### src/rtl/led_mode_if.sv
// Pin-side bundle between the lab top level and the LED mode controller.
interface led_mode_if;
  logic [3:0] key;
  logic [3:0] sw;
  logic [7:0] led;
  logic [1:0] mode;
  logic       paused;

  modport master (output key, sw, input led, mode, paused);
  modport slave  (input key, sw, output led, mode, paused);
endinterface

### src/rtl/led_mode_ctrl.sv
// LED bank controller: key/sw conditioning, key-press commands and four
// display modes (pass-through, running light, blink, binary counter).

module led_mode_debounce #(
  parameter int DEB_CYCLES = 1000000
) (
  input  logic clk,
  input  logic rst,
  input  logic sync,
  output logic stable
);
  localparam int DW = (DEB_CYCLES > 1) ? $clog2(DEB_CYCLES) : 1;

  logic [DW-1:0] cnt;

  always_ff @(posedge clk or posedge rst) begin
    if (rst) begin
      cnt    <= '0;
      stable <= 1'b0;
    end else if (sync == stable) begin
      cnt <= '0;
    end else if (cnt == DW'(DEB_CYCLES - 1)) begin
      stable <= sync;
      cnt    <= '0;
    end else begin
      cnt <= cnt + DW'(1);
    end
  end
endmodule

module led_mode_ctrl #(
  parameter int DEB_CYCLES  = 1000000,
  parameter int TICK_CYCLES = 5000000
) (
  input logic       clk,
  input logic       rst,
  led_mode_if.slave bus
);
  localparam int NUM_KEYS = 4;
  localparam int TW       = $clog2(4 * TICK_CYCLES);

  typedef enum logic [1:0] {PASS, SHIFT, BLINK, COUNT} mode_t;

  logic [3:0]    key_s1, key_sync, sw_s1, sw_sync;
  logic [3:0]    stable, stable_d, press;
  mode_t         mode_q;
  logic          paused_q, phase;
  logic [1:0]    speed;
  logic [7:0]    pattern, cnt, led_q;
  logic [TW-1:0] tick_cnt, period_m1;
  logic          tick, init;

  always_ff @(posedge clk or posedge rst) begin
    if (rst) begin
      key_s1   <= '0;
      key_sync <= '0;
      sw_s1    <= '0;
      sw_sync  <= '0;
    end else begin
      key_s1   <= bus.key;
      key_sync <= key_s1;
      sw_s1    <= bus.sw;
      sw_sync  <= sw_s1;
    end
  end

  for (genvar i = 0; i < NUM_KEYS; i++) begin : g_deb
    led_mode_debounce #(.DEB_CYCLES(DEB_CYCLES)) u_deb (
      .clk    (clk),
      .rst    (rst),
      .sync   (key_sync[i]),
      .stable (stable[i])
    );
  end

  assign press = stable & ~stable_d;
  assign init  = press[0] | press[3];

  // >= rather than == so a speed drop below the running count still wraps
  assign period_m1 = TW'(TICK_CYCLES) * (TW'(speed) + TW'(1)) - TW'(1);
  assign tick      = !paused_q && (tick_cnt >= period_m1);

  always_ff @(posedge clk or posedge rst) begin
    if (rst) begin
      stable_d <= '0;
      mode_q   <= PASS;
      paused_q <= 1'b0;
      speed    <= '0;
      pattern  <= 8'h01;
      cnt      <= '0;
      phase    <= 1'b0;
      tick_cnt <= '0;
      led_q    <= '0;
    end else begin
      stable_d <= stable;
      if (press[0]) mode_q   <= mode_t'(mode_q + 2'd1);
      if (press[1]) paused_q <= ~paused_q;
      if (press[2]) speed    <= speed + 2'd1;

      // clear and mode entry win over a coincident tick
      if (init) begin
        pattern  <= 8'h01;
        cnt      <= '0;
        phase    <= 1'b0;
        tick_cnt <= '0;
      end else begin
        if (!paused_q) tick_cnt <= tick ? '0 : tick_cnt + TW'(1);
        if (tick) begin
          case (mode_q)
            SHIFT:   pattern <= sw_sync[0] ? {pattern[0], pattern[7:1]}
                                           : {pattern[6:0], pattern[7]};
            BLINK:   phase   <= ~phase;
            COUNT:   cnt     <= cnt + 8'd1;
            default: ;
          endcase
        end
      end

      case (mode_q)
        PASS:    led_q <= {stable, sw_sync};
        SHIFT:   led_q <= pattern;
        BLINK:   led_q <= phase ? {sw_sync, sw_sync} : 8'h00;
        default: led_q <= cnt;
      endcase
    end
  end

  assign bus.led    = led_q;
  assign bus.mode   = mode_q;
  assign bus.paused = paused_q;
endmodule

### src/flat_wrapper.sv
// flat-port wrapper written by rule: the top's interface ports become plain ports
module led_mode_ctrl_flat 
#(
  parameter int DEB_CYCLES  = 1000000,
  parameter int TICK_CYCLES = 5000000
)
  (clk, rst, bus_key, bus_sw, bus_led, bus_mode, bus_paused);
  led_mode_if bus_i ();
  input logic clk;
  input logic rst;
  input wire logic [$bits(bus_i.key)-1:0] bus_key;
  input wire logic [$bits(bus_i.sw)-1:0] bus_sw;
  output wire logic [$bits(bus_i.led)-1:0] bus_led;
  output wire logic [$bits(bus_i.mode)-1:0] bus_mode;
  output wire logic [$bits(bus_i.paused)-1:0] bus_paused;
  assign bus_i.key = bus_key;
  assign bus_i.sw = bus_sw;
  assign bus_led = bus_i.led;
  assign bus_mode = bus_i.mode;
  assign bus_paused = bus_i.paused;
  led_mode_ctrl #(.DEB_CYCLES(DEB_CYCLES), .TICK_CYCLES(TICK_CYCLES)) u_core (.clk(clk), .rst(rst), .bus(bus_i));
endmodule
### config.mk
export PLATFORM = asap7
export DESIGN_NAME = led_mode_ctrl_flat
export DESIGN_NICKNAME = d
export VERILOG_FILES = /design/src/rtl/led_mode_if.sv /design/src/rtl/led_mode_ctrl.sv /design/src/flat_wrapper.sv
export SDC_FILE = /design/constraint.sdc
export NUM_CORES = 1
export LEC_CHECK = 0
export BUFFER_PORTS_ARGS = -buffer_cell BUFx2_ASAP7_75t_R
export CAP_MARGIN = 20
export CORE_MARGIN = 1
export CORE_UTILIZATION = 35
export CORNER = WC
export CTS_CLUSTER_DIAMETER = 50
export DETAILED_ROUTE_END_ITERATION = 10
export GPL_ROUTABILITY_DRIVEN = 0
export SLEW_MARGIN = 30
export SYNTH_ARGS = -nofsm -noshare
export SYNTH_HDL_FRONTEND = slang
export SYNTH_SLANG_ARGS = --single-unit
### constraint.sdc
# times in ps, capacitances in fF
create_clock -name clk -period 1350 [get_ports clk]
set_input_delay 135 -clock clk [delete_from_list [all_inputs] [get_ports clk]]
set_output_delay 135 -clock clk [all_outputs]
set_load 5 [all_outputs]
==> impl.org, run 1 <==
** Clock network
- Setup repair bufs after CTS :: 0
- Maximum buffer depth of the clock tree :: 2
- The tree built by TritonCTS fans out to 159 sinks.
- The H-tree generated during clock tree synthesis spans 4 levels.
- For the worst-skew pair, the clock arrives at the later sink with an insertion delay of 127 ps.
- Gates resized during post-CTS repair numbered 0.
- TritonCTS clock tree :: done
- For this design, the CTS-stage hold fixing added 0 buffers.
- Buffers inserted during clock tree synthesis total 17.
- Clock slew at reported path FFs :: 27 ps
- The tree is rooted in a BUFx4_ASAP7_75t_R.

** Worst hold path
- Worst hold path type :: in -> reg

** Global routing
- Across every metal layer, demand over resource in global routing totals 5.76%.
- Overflow after GRT :: 0
- The first global-routing pass estimated 3160 um of wire.
- Pin count of the biggest net entering global routing :: 66
- The number of global-route vias before repair was 6795.

** Yosys
- Commonest register cell after synthesis :: DFFASRHQNx1_ASAP7_75t_R
- Fraction of synthesized cell area in xor and xnor cells :: 3.65%
- Gate Count Post-Synth :: 798
- Warning count from the yosys run :: 1
- The synthesized netlist devotes 10.6% of its cell area to compound gates.
- In the synthesized netlist the async set-or-reset flop fraction comes to 100%.
- The mapped netlist covers 119 um^2.
- Average size of a mapped cell :: 0.149 um^2
- After Yosys synthesis, full adders, half adders and majority gates account for 0.111% of the synthesized area.
- Main combinational cell family by area after synthesis :: simple AND/OR/NAND/NOR gates
- Seq cells post-synth :: 159
- Summing the areas of all and, or, nand and nor instances in the mapped netlist gives 29.5% of the synthesized area.
- In this run, distinct cell masters in the synthesized netlist total 36.
- Proportion of synthesized chip area in sequential cells :: 50.8%

** Route
- Vias per Instance :: 6.75
- The first detailed-routing pass ran for 4 iterations.
- Top routing layer used :: M5
- Across all layers, the routed design uses 7522 vias.
- M2 Routed Length :: 844 um
- 1st-iter DRT viols :: 138
- For this run, design rule violations remaining after detail routing come to 0.
- Remaining antenna violation count :: 0
- Average wire per standard cell :: 1.74 um
- The routed design uses 108 um of M4 wire.
- M3 routed WL :: 952 um
- Final wirelength :: 1940 um

** Layout
- 0 antenna diodes ended up in the layout.
- After filler insertion, the fill cell instance count of the layout stands at 1619.
- Area growth syn-to-layout :: 13.9%
- The multi-input combinational cells in the finished layout cover a total of 52.0 um^2.
- Cells fill 40.7% of the core in the end.
- Flip-flop and latch area :: 60.3 um^2
- Cells with a size suffix above 1 make up 22.2% of the layout.
- Final layout net count :: 978

** Worst setup path
- The worst setup path is launched from a register.
- By startpoint and endpoint, the worst setup path is classified as reg -> reg.
- STA puts the critical path data required time at 1442 ps.
- Data arrival time at the worst-slack endpoint :: 938 ps
- The worst setup path is captured at a register.
- Of all nets on the critical path, the largest fanout is 16.

** STA
- Setup total negative slack on the finished layout was measured at 0 ps.
- In this run the tightest slew margin relative to its limit is 32.9%.
- The total count of hold-check failures in the final report came to 0.
- Min Clock Period, post-route :: 846 ps
- Share of the clock period used by the worst path :: 62.6%
- Post-route worst setup slack :: 504 ps
- Setup violations remaining at the end of the flow were counted as 0.
- Hold timing on the final database bottoms out at a slack of 9.57 ps.
- Setup repair after global routing left no endpoint under its margin.
- Static timing analysis puts the maximum clock frequency at 1180 MHz.
- At the pin with the least slew margin, the transition time is 215 ps.
- Worst clock skew :: 10.0 ps
- The number of max-slew violations in the final report is 0.

** Placed design
- The wire-length estimate of the detail-placed layout is 1340 um.
- Before CTS, the worst setup slack after placement is 510 ps.
- Count of buffers inserted at the top-level ports :: 20

** Floorplan
- Effective utilization at floorplan :: 35.7%
- Die height :: 20.4 um
- The die is 20.4 um wide.
- The die covers 416 um^2.
- Number of rows in the core area :: 67
- Top-level port count :: 21
- The total area inside the core boundary comes to 332 um^2.

** Pwr
- Pwr dens :: 1290 nW/um^2
- Summing internal, switching and leakage power gives 174 uW.
- Worst vdd ir :: 0.000621 V
- Static leakage :: 1.38 uW

** Status
- The run finished with clean final reports.

** Flow run
- Number of maximum-capacitance violations :: 0
stage by stage:
stage	cell area (um^2)	cells
2_1_floorplan	126	956
3_3_place_gp	128	1072
3_5_place_dp	129	1074
4_1_cts	134	1106
5_1_grt	135	1115
6_report	135	1115
cell usage after synthesis, types with 14 or more instances:
cell / number / area share, %
OR3x1_ASAP7_75t_R: 53 / 3.9
NOR2x1_ASAP7_75t_R: 22 / 1.6
AND2x2_ASAP7_75t_R: 40 / 3.0
OAI21x1_ASAP7_75t_R: 22 / 2.2
INVx1_ASAP7_75t_R: 75 / 2.8
OR2x2_ASAP7_75t_R: 32 / 2.4
NAND2x1_ASAP7_75t_R: 84 / 6.2
XOR2x2_ASAP7_75t_R: 19 / 2.6
BUFx2_ASAP7_75t_R: 41 / 2.5
AO21x1_ASAP7_75t_R: 31 / 2.3
DFFASRHQNx1_ASAP7_75t_R: 159 / 51
OA21x2_ASAP7_75t_R: 14 / 1.2
AND3x1_ASAP7_75t_R: 94 / 6.9
power by group:
part,internal [uW],switching [uW],leakage (uW)
sequential,65.6,1.26,0.306
clock,50.6,45.5,0.0997
combinational,3.04,6.75,0.978
total,119,53.5,1.38
metal layers:
metal  vias to the layer above  GRT usage (%)
M1                        2906              -
M2                        4333           14.3
M3                         255           11.1
M4                          28           1.52
M5                           0           1.35
M6                           0              0
M7                           -              0
final timing paths:
kind                                             start                              end  slack (ps)  depth (start not counted)
max                        u_core.speed[0]$_DFFE_PP0P_   u_core.tick_cnt[7]$_DFFE_PP0P_         504                          9
min                                          bus_sw[3]        u_core.sw_s1[3]$_DFF_PP0_          10                          1
max reg2reg                u_core.speed[0]$_DFFE_PP0P_   u_core.tick_cnt[7]$_DFFE_PP0P_         504                          9
min reg2reg                 u_core.key_s1[0]$_DFF_PP0_     u_core.key_sync[0]$_DFF_PP0_          59                          1
max in group asynchronous                          rst  u_core.tick_cnt[22]$_DFFE_PP0P_        1043                          4
min in group asynchronous                          rst       u_core.key_s1[2]$_DFF_PP0_          22                          2
critical path, stage by stage (launching register included):
cell and delay [ps]:
DFFASRHQNx1_ASAP7_75t_R 144, INVx1_ASAP7_75t_R 110, AND5x1_ASAP7_75t_R 62, OA21x2_ASAP7_75t_R 38
OA211x2_ASAP7_75t_R 47, AO221x1_ASAP7_75t_R 55, AO21x1_ASAP7_75t_R 87, NAND2x1_ASAP7_75t_R 117
BUFx2_ASAP7_75t_R 92, AND3x1_ASAP7_75t_R 52
layout by cell type, fill, tap and decap left out, drive strengths merged, types with 2 or more instances in the layout:
cell and n:
AND2 40, AND3 102, AND4 11, AND5 5, AO21 31, AO221 5
AO32 10, AOI21 5, AOI211 4, BUF 54, CKINVDC 2, DFFASRHQN 159
INV 85, NAND2 84, NOR2 22, OA21 14, OA211 9, OA22 2
OA222 4, OAI21 22, OR2 38, OR3 53, OR4 13, OR5 15
TIEHI 159, XNOR2 8, XOR2 19
cell families after synthesis:
kind of cell	Yosys count
compound gates	110
other cells	1
fa+ha+maj	1
simple gates	384
buf+inv	116
xor+xnor	27
flops	159
final cells by class:
type | count | area share (%)
tie | 159 | 5.15
inverter | 75 | 2.46
timing repair buffer | 34 | 2.28
clock buffer | 20 | 2.85
clock inverter | 12 | 1.21
multi-input combinational | 522 | 38.5
sequential | 159 | 44.6
tap | 134 | 2.89
flip-flops by register name, summed over array words and instances (netlist names), 8 cells and up:
register                cells
u_core.bus.led              8
u_core.cnt                  8
u_core.g_deb.u_deb.cnt     80
u_core.tick_cnt            25
u_core.pattern              8
(Power assumes the default switching activity.)
==> inputs of run 2 (changes only) <==
==> constraint.sdc (replaced) <==
# times in ps, capacitances in fF
create_clock -name clk -period 690 [get_ports clk]
set_input_delay 69 -clock clk [delete_from_list [all_inputs] [get_ports clk]]
set_output_delay 69 -clock clk [all_outputs]
set_load 5 [all_outputs]
==> run 2 against run 1 <==
Sequential power is 93% higher. Die area is the same. Total power up 97%. Clock power rose by 96%. Non-clock buffer count is 42 higher. Via count rose by 2.1%. Utilization rose by 0.92 points. First-iteration DRC count grew 88%. Clock skew down 0.30 ps. Final cell count is 3.7% higher. Largest cell class unchanged.
==> impl.org, run 2 (same netlist as run 1, synthesis figures left out) <==
** Placed design
- After detailed placement, the design holds a cell count of 1097.
- Final HPWL from detailed placement :: 1350 um
- In this run the tool buffered the top-level ports with 20 buffer cells.

** Worst setup path
- Of all nets on the critical path, the largest fanout is 5.
- STA classifies the critical path startpoint as a register.
- The startpoint identified for the worst register-to-register timing path is u_core.g_deb[1].u_deb.cnt[2]$_DFF_PP0_.
- The worst setup path is captured at a register.
- Slack of the worst reg-to-reg path :: 22 ps
- Measured in cells, the most critical reg-to-reg path has a length of 8.
- Worst path required time :: 782 ps
- Data on the critical path arrives at its endpoint at 760 ps.
- The endpoint identified for the worst register-to-register timing path is u_core.g_deb[1].u_deb.cnt[18]$_DFF_PP0_.
- The worst setup path is of the reg -> reg kind.

** Clock network
- Count of hold-fix buffers inserted at cts :: 25
- In this run, post-CTS repair resized a total of 0 instances.
- TritonCTS clock tree :: done
- Buffers added to address setup during post-CTS repair amount to 0.
- CTS Root Buffer Type :: BUFx4_ASAP7_75t_R
- In this run the number of H-tree levels came out at 4.
- CTS saw 159 sinks.
- After clock tree synthesis, the clock-pin slew on the worst setup and hold paths is 26 ps.
- Buffers inserted during clock tree synthesis total 17.
- Clock latency on the worst-skew pair, taken at its later pin, is 127 ps.
- Maximum buffer depth of the clock tree :: 2

** STA
- Timing would allow up to 1500 MHz.
- Worst hold slack :: 15.8 ps
- Hold violation total from the final report :: 0
- Setup repair after global routing left no endpoint under its margin.
- Min Clock Period, post-route :: 668 ps
- Setup violations remaining at the end of the flow were counted as 0.
- Share of the clock period used by the worst path :: 96.7%
- The number of max-slew violations in the final report was 0.
- Total Neg Setup Slack :: 0 ps
- Actual slew at the worst max-slew pin :: 194 ps
- Headroom to the max-slew limit :: 39.3%
- Worst clock skew :: 9.73 ps

** Pwr
- Switching pwr :: 101 uW
- Clock network fraction of total power :: 55.1%
- Net switching fraction of the power :: 29.4%
- The share of total power dissipated in combinational logic is 6.9%.
- Dividing total power by cell area gives a power density of 2480 nW/um^2.
- Cell internal power dissipation :: 240 uW
- For this design the static power due to leakage is 1.44 uW.
- The share of total power dissipated in sequential elements is 38.0%.
- Power comes to 342 uW.
- VDD sags by at most 0.00158 V.

** Global routing
- Pin count of the biggest net entering global routing :: 90
- Vias in the first global route :: 7141
- Overflow after GRT :: 0
- The first global-routing pass estimated 3320 um of wire.
- Total routing resource utilization after global routing :: 5.97%

** Worst hold path
- The min-delay analysis places its worst path in the category in -> async.

** Layout
- Area growth syn-to-layout :: 16.4%
- The repair_antennas step left the layout with diodes totalling 0.
- Registers with the most flip-flops :: u_core.g_deb.u_deb.cnt (80), u_core.tick_cnt (25)
- In the layout the commonest cells are DFFASRHQNx1_ASAP7_75t_R (159), TIEHIx1_ASAP7_75t_R (159), AND3x1_ASAP7_75t_R (94).
- The finished layout holds 1156 standard cells, fillers aside.
- Final layout net count :: 1020
- Number of flip-flops in the largest register :: 80
- More flip-flops sit in one register than any other, and that register is u_core.g_deb.u_deb.cnt.
- The post-route netlist has 25.3% of its cells at a drive strength greater than 1.

** Route
- Wire segments on M3 add up to 987 um in the final route.
- Before antenna repair, the detailed router went through 3 iterations.
- Average wire per standard cell :: 1.71 um
- The detailed router put a total of 861 um of wire on M2.
- The count of nets left with antenna violations once routing finished came out at 0.
- Summing over every cut layer, the via total after detailed routing is 7682.
- The routed design uses 98 um of M4 wire.
- Final wirelength :: 1970 um
- After the first detailed-routing iteration, the DRC count stood at 259.
- Remaining DRCs :: 0
- After detailed routing, the number of vias per cell comes to 6.65.

** Floorplan
- For this configuration, the core starts out at a cell density of 35.7%.
- Top-level port count :: 21
- Row generation in the floorplan step produced 67 rows.
- Die height :: 20.4 um
- Die area :: 416 um^2
- The core region is 332 um^2.
- Die extent in x :: 20.4 um

** Flow run
- Across the run, the number of max-cap violations was 0.

** Status
- Result of the run :: finished, final reports clean
-- run 2: critical path: stages (launching register included) --
cell and delay [ps]:
DFFASRHQNx1_ASAP7_75t_R 106, OR5x2_ASAP7_75t_R 102, OR5x2_ASAP7_75t_R 103, OR4x2_ASAP7_75t_R 76, OR4x2_ASAP7_75t_R 83, OR3x1_ASAP7_75t_R 60, OR2x2_ASAP7_75t_R 44, NAND2x1_ASAP7_75t_R 16
AND3x2_ASAP7_75t_R 43
-- run 2: worst max path at each step --
stage	start	end	depth (start not counted)
finish	u_core.g_deb[1].u_deb.cnt[2]$_DFF_PP0_	u_core.g_deb[1].u_deb.cnt[18]$_DFF_PP0_	8
global route	u_core.g_deb[1].u_deb.cnt[2]$_DFF_PP0_	u_core.g_deb[1].u_deb.cnt[18]$_DFF_PP0_	8
CTS	u_core.g_deb[1].u_deb.cnt[2]$_DFF_PP0_	u_core.g_deb[1].u_deb.cnt[18]$_DFF_PP0_	8
detailed placement	u_core.g_deb[1].u_deb.cnt[2]$_DFF_PP0_	u_core.g_deb[1].u_deb.cnt[18]$_DFF_PP0_	8
global placement	u_core.g_deb[0].u_deb.cnt[2]$_DFF_PP0_	u_core.g_deb[0].u_deb.cnt[18]$_DFF_PP0_	8
floorplan	u_core.g_deb[0].u_deb.cnt[0]$_DFF_PP0_	u_core.g_deb[0].u_deb.cnt[18]$_DFF_PP0_	8
-- run 2: power by group through the flow --
stage          Clock [uW]  Sequential, uW  Combinational [uW]
2_1_floorplan           0             134                16.1
3_3_place_gp            0             134                20.2
3_5_place_dp            0             133                20.8
4_1_cts               192             130                22.6
5_1_grt               199             130                25.4
6_report              189             130                23.6
-- run 2: per-stage QoR --
step	worst slack, ps	utilization [%]	instance area, um^2
2_1_floorplan	25.5	-	126
3_3_place_gp	33.5	39.2	130
3_5_place_dp	28.1	39.2	130
4_1_cts	21.9	41.4	137
5_1_grt	6.04	41.6	138
6_report	22.5	41.6	138
-- run 2: area by class of cell --
class | instances | area [um^2]
clock buffer | 21 | 4.16
clock inverter | 10 | 1.12
fill | 1621 | 194
inverter | 75 | 3.35
multi-input combinational | 522 | 52.0
sequential | 159 | 60.3
tap | 134 | 3.91
tie | 159 | 6.95
timing repair buffer | 76 | 6.30
-- run 2: per-layer routing --
layer	GRT usage (%)	vias up	share of wire, %
M1	-	2989	-
M2	14.6	4445	44
M3	11.9	218	50
M4	1.45	30	5.0
M5	1.27	0	1.3
M6	0	0	0
M7	0	-	0
==> inputs of run 3 (changes only) <==
--- a/config.mk
+++ b/config.mk
@@ -6,13 +6,15 @@
 export NUM_CORES = 1
 export LEC_CHECK = 0
 export BUFFER_PORTS_ARGS = -buffer_cell BUFx2_ASAP7_75t_R
-export CAP_MARGIN = 20
+export CELL_PAD_IN_SITES_DETAIL_PLACEMENT = 1
+export CELL_PAD_IN_SITES_GLOBAL_PLACEMENT = 2
 export CORE_MARGIN = 1
 export CORE_UTILIZATION = 35
 export CORNER = WC
 export CTS_CLUSTER_DIAMETER = 50
 export DETAILED_ROUTE_END_ITERATION = 10
 export GPL_ROUTABILITY_DRIVEN = 0
+export PLACE_DENSITY_LB_ADDON = 0.1
 export SLEW_MARGIN = 30
 export SYNTH_ARGS = -nofsm -noshare
 export SYNTH_HDL_FRONTEND = slang
==> run 3 against run 2 <==
Die area is the same. Critical path depth is the same. Final cell count is essentially flat. First-iteration DRC count shrank 35%. Critical path type unchanged. Clock power grew 2%. Setup slack gained 1.4 ps. Design area is essentially flat. Highest routed layer unchanged. Largest cell class unchanged.
==> impl.org, run 3 (same netlist as run 1, synthesis figures left out) <==
** Status
- Result of the run :: finished, final reports clean

** Pwr
- The share of total power dissipated in the clock network is 55.8%.
- Net switching is 31.0% of the power.
- Dividing total power by cell area gives a power density of 2500 nW/um^2.
- The worst-case IR drop observed on VDD is 0.00115 V.
- Fraction of power consumed by sequential logic :: 37.7%
- The analysis attributes to cell leakage a power of 1.43 uW.
- Cell internal power dissipation :: 237 uW
- In this run, the combinational gates consume 6.4% of the power.
- Switching pwr :: 107 uW

** Layout
- Cells fill 41.6% of the core in the end.
- The largest registers in the layout are u_core.g_deb.u_deb.cnt (80), u_core.tick_cnt (25).
- Share of layout cells above drive strength 1 :: 25.4%
- Compared with the post-synthesis result, the final layout area differs by 16.4%.
- Most frequent cells in the layout :: DFFASRHQNx1_ASAP7_75t_R (159), TIEHIx1_ASAP7_75t_R (159), AND3x1_ASAP7_75t_R (94)
- The register with the most flip-flops in the final layout is u_core.g_deb.u_deb.cnt.
- The net count of the finished layout is 1020.
- Counting the fill cells in the layout gives 2020.
- Number of standard cells in the layout, taps in and fillers out :: 1157
- Multi-input combinational cell area :: 52.0 um^2
- The number of antenna diodes in the final layout is 0.
- Registers take 60.3 um^2.
- Number of flip-flops in the largest register :: 80

** Worst setup path
- In this run the critical register-to-register path is captured at u_core.g_deb[0].u_deb.cnt[18]$_DFF_PP0_.
- The worst setup path is captured at a register.
- The worst setup path is launched from a register.
- STA puts the critical path data required time at 786 ps.
- Worst Reg2Reg Path Length in Cells :: 8
- Start-to-end type of the worst setup path :: reg -> reg
- Data arrival time at the worst-slack endpoint :: 762 ps
- The setup check on the worst reg-to-reg path leaves a slack of 24 ps.
- Reg2reg start :: u_core.g_deb[0].u_deb.cnt[2]$_DFF_PP0_
- Along the worst path, the maximum fanout reaches 5.

** Route
- Drt first pass iters :: 4
- Wire segments on M4 add up to 81 um in the final route.
- M3 routed WL :: 1070 um
- Dividing the detail-routed wire length by the instance count gives 1.88 um.
- In the final routing, the length of wire on M2 measures 993 um.
- The detailed router used layers up to and including M5.
- Final wirelength :: 2180 um
- Remaining antenna violation count :: 0
- The detailed router finished its first iteration with 168 violations.
- Using the TritonRoute via totals, the vias-per-cell ratio works out to 6.67.
- Overall via count from detail_route :: 7714
- After detailed routing, the number of remaining DRC violations is 0.

** STA
- Share of the clock period used by the worst path :: 96.5%
- Unrepaired setup endpoints after global routing :: no
- Headroom to the max-slew limit :: 36.7%
- After routing, the total negative slack on setup checks comes to 0 ps.
- Setup violations remaining at the end of the flow were counted as 0.
- The clock arrives with 9.02 ps of skew.
- The worst path meets setup with 23.9 ps of slack.
- Hold violation total from the final report :: 0
- Number of slew-limit violations in the final report :: 0
- The smallest clock period supported by the final layout is computed as 666 ps.
- Timing would allow up to 1500 MHz.
- At the pin with the least slew margin, the transition time is 203 ps.

** Global routing
- Global routing finished with a remaining overflow of 0.
- Pin count of the biggest net entering global routing :: 80
- Vias in the first global route :: 7321
- First-pass GRT wire length :: 3600 um
- In the global route stage, overall resource usage came out at 6.63%.

** Placed design
- Final HPWL from detailed placement :: 1500 um
- At the placement stage, the worst setup path has a slack of 26.0 ps.
- Count of buffers inserted at the top-level ports :: 20
- Number of placed cells counting well taps :: 1100

** Floorplan
- Die area :: 416 um^2
- Number of rows in the core area :: 67
- Die height :: 20.4 um
- Effective utilization at floorplan :: 35.7%
- Top-level port count :: 21
- The core region is 332 um^2.
- The die is 20.4 um wide.

** Flow run
- Number of maximum-capacitance violations :: 0

** Clock network
- At the later pin of the worst-skew pair, clock insertion delay measures 127 ps.
- Cts repair resizes :: 0
- In this run, CTS created clock tree buffers numbering 17.
- TritonCTS built the clock tree.
- Num Clock Sinks :: 159
- Clock slew at reported path FFs :: 26 ps
- Maximum buffer depth of the clock tree :: 2
- CTS built an H-tree with a depth of 4.
- The tree is rooted in a BUFx4_ASAP7_75t_R.

** Worst hold path
- The path class of the tightest hold or removal check is in -> async.
run 3: cell types whose count changed in the layout (fill, tap and decap cells not counted), sizes merged:
| cell | before | now |
|---|---|---|
| CKINVDC | 1 | 3 |
| BUF | 97 | 96 |
run 3: worst max-delay path by stage:
stage                                                      start                                      end  slack [ps]  depth (start not counted)
after floorplan           u_core.g_deb[0].u_deb.cnt[0]$_DFF_PP0_  u_core.g_deb[0].u_deb.cnt[18]$_DFF_PP0_          26                          8
after global placement    u_core.g_deb[0].u_deb.cnt[2]$_DFF_PP0_  u_core.g_deb[0].u_deb.cnt[18]$_DFF_PP0_          28                          8
after detailed placement  u_core.g_deb[0].u_deb.cnt[2]$_DFF_PP0_  u_core.g_deb[0].u_deb.cnt[18]$_DFF_PP0_          26                          8
after CTS                 u_core.g_deb[0].u_deb.cnt[2]$_DFF_PP0_  u_core.g_deb[0].u_deb.cnt[18]$_DFF_PP0_          21                          8
after global routing      u_core.g_deb[0].u_deb.cnt[3]$_DFF_PP0_  u_core.g_deb[0].u_deb.cnt[18]$_DFF_PP0_          10                          8
final                     u_core.g_deb[0].u_deb.cnt[2]$_DFF_PP0_  u_core.g_deb[0].u_deb.cnt[18]$_DFF_PP0_          24                          8
run 3: per-layer routing:
metal  vias up  global-route usage, %
M7           -                      0
M4          35                   1.54
M1        2990                      -
M6           0                      0
M3         178                   13.0
M2        4511                   16.2
M5           0                   1.70
run 3: power groups by stage:
stage	Combinational (uW)	Clock, uW	Sequential [uW]
4_1_cts	22.3	197	130
5_1_grt	24.0	205	130
3_3_place_gp	20.0	0	134
3_5_place_dp	20.5	0	134
2_1_floorplan	16.1	0	134
6_report	22.3	193	130
run 3: stage by stage:
| step | power, uW | hold WS [ps] | area [um^2] |
|---|---|---|---|
| after floorplan | 150 | 50.1 | 126 |
| after global placement | 154 | 67.2 | 130 |
| after detailed placement | 154 | 68.3 | 130 |
| after CTS | 350 | 11.1 | 138 |
| after global routing | 359 | 8.96 | 138 |
| final | 346 | 15.9 | 138 |
run 3: critical path: stages (launching register included):
cell,delay (ps)
DFFASRHQNx1_ASAP7_75t_R,106
OR5x2_ASAP7_75t_R,102
OR5x2_ASAP7_75t_R,92
OR4x2_ASAP7_75t_R,86
OR4x2_ASAP7_75t_R,86
OR3x1_ASAP7_75t_R,59
OR2x2_ASAP7_75t_R,44
NAND2x1_ASAP7_75t_R,17
AND3x2_ASAP7_75t_R,43
run 3: timing repair:
action                                 CTS  global route
setup buffers                            0             0
hold buffers                            25             0
endpoints found under the hold margin   77             0
run 3: cell type report:
type	count	share of cell area, %
Clock buffer	20	2.86
Clock inverter	12	1.33
Inverter	75	2.43
Multi-Input combinational cell	522	37.7
Sequential cell	159	43.7
Tap cell	134	2.83
Tie cell	159	5.04
Timing Repair Buffer	76	4.17
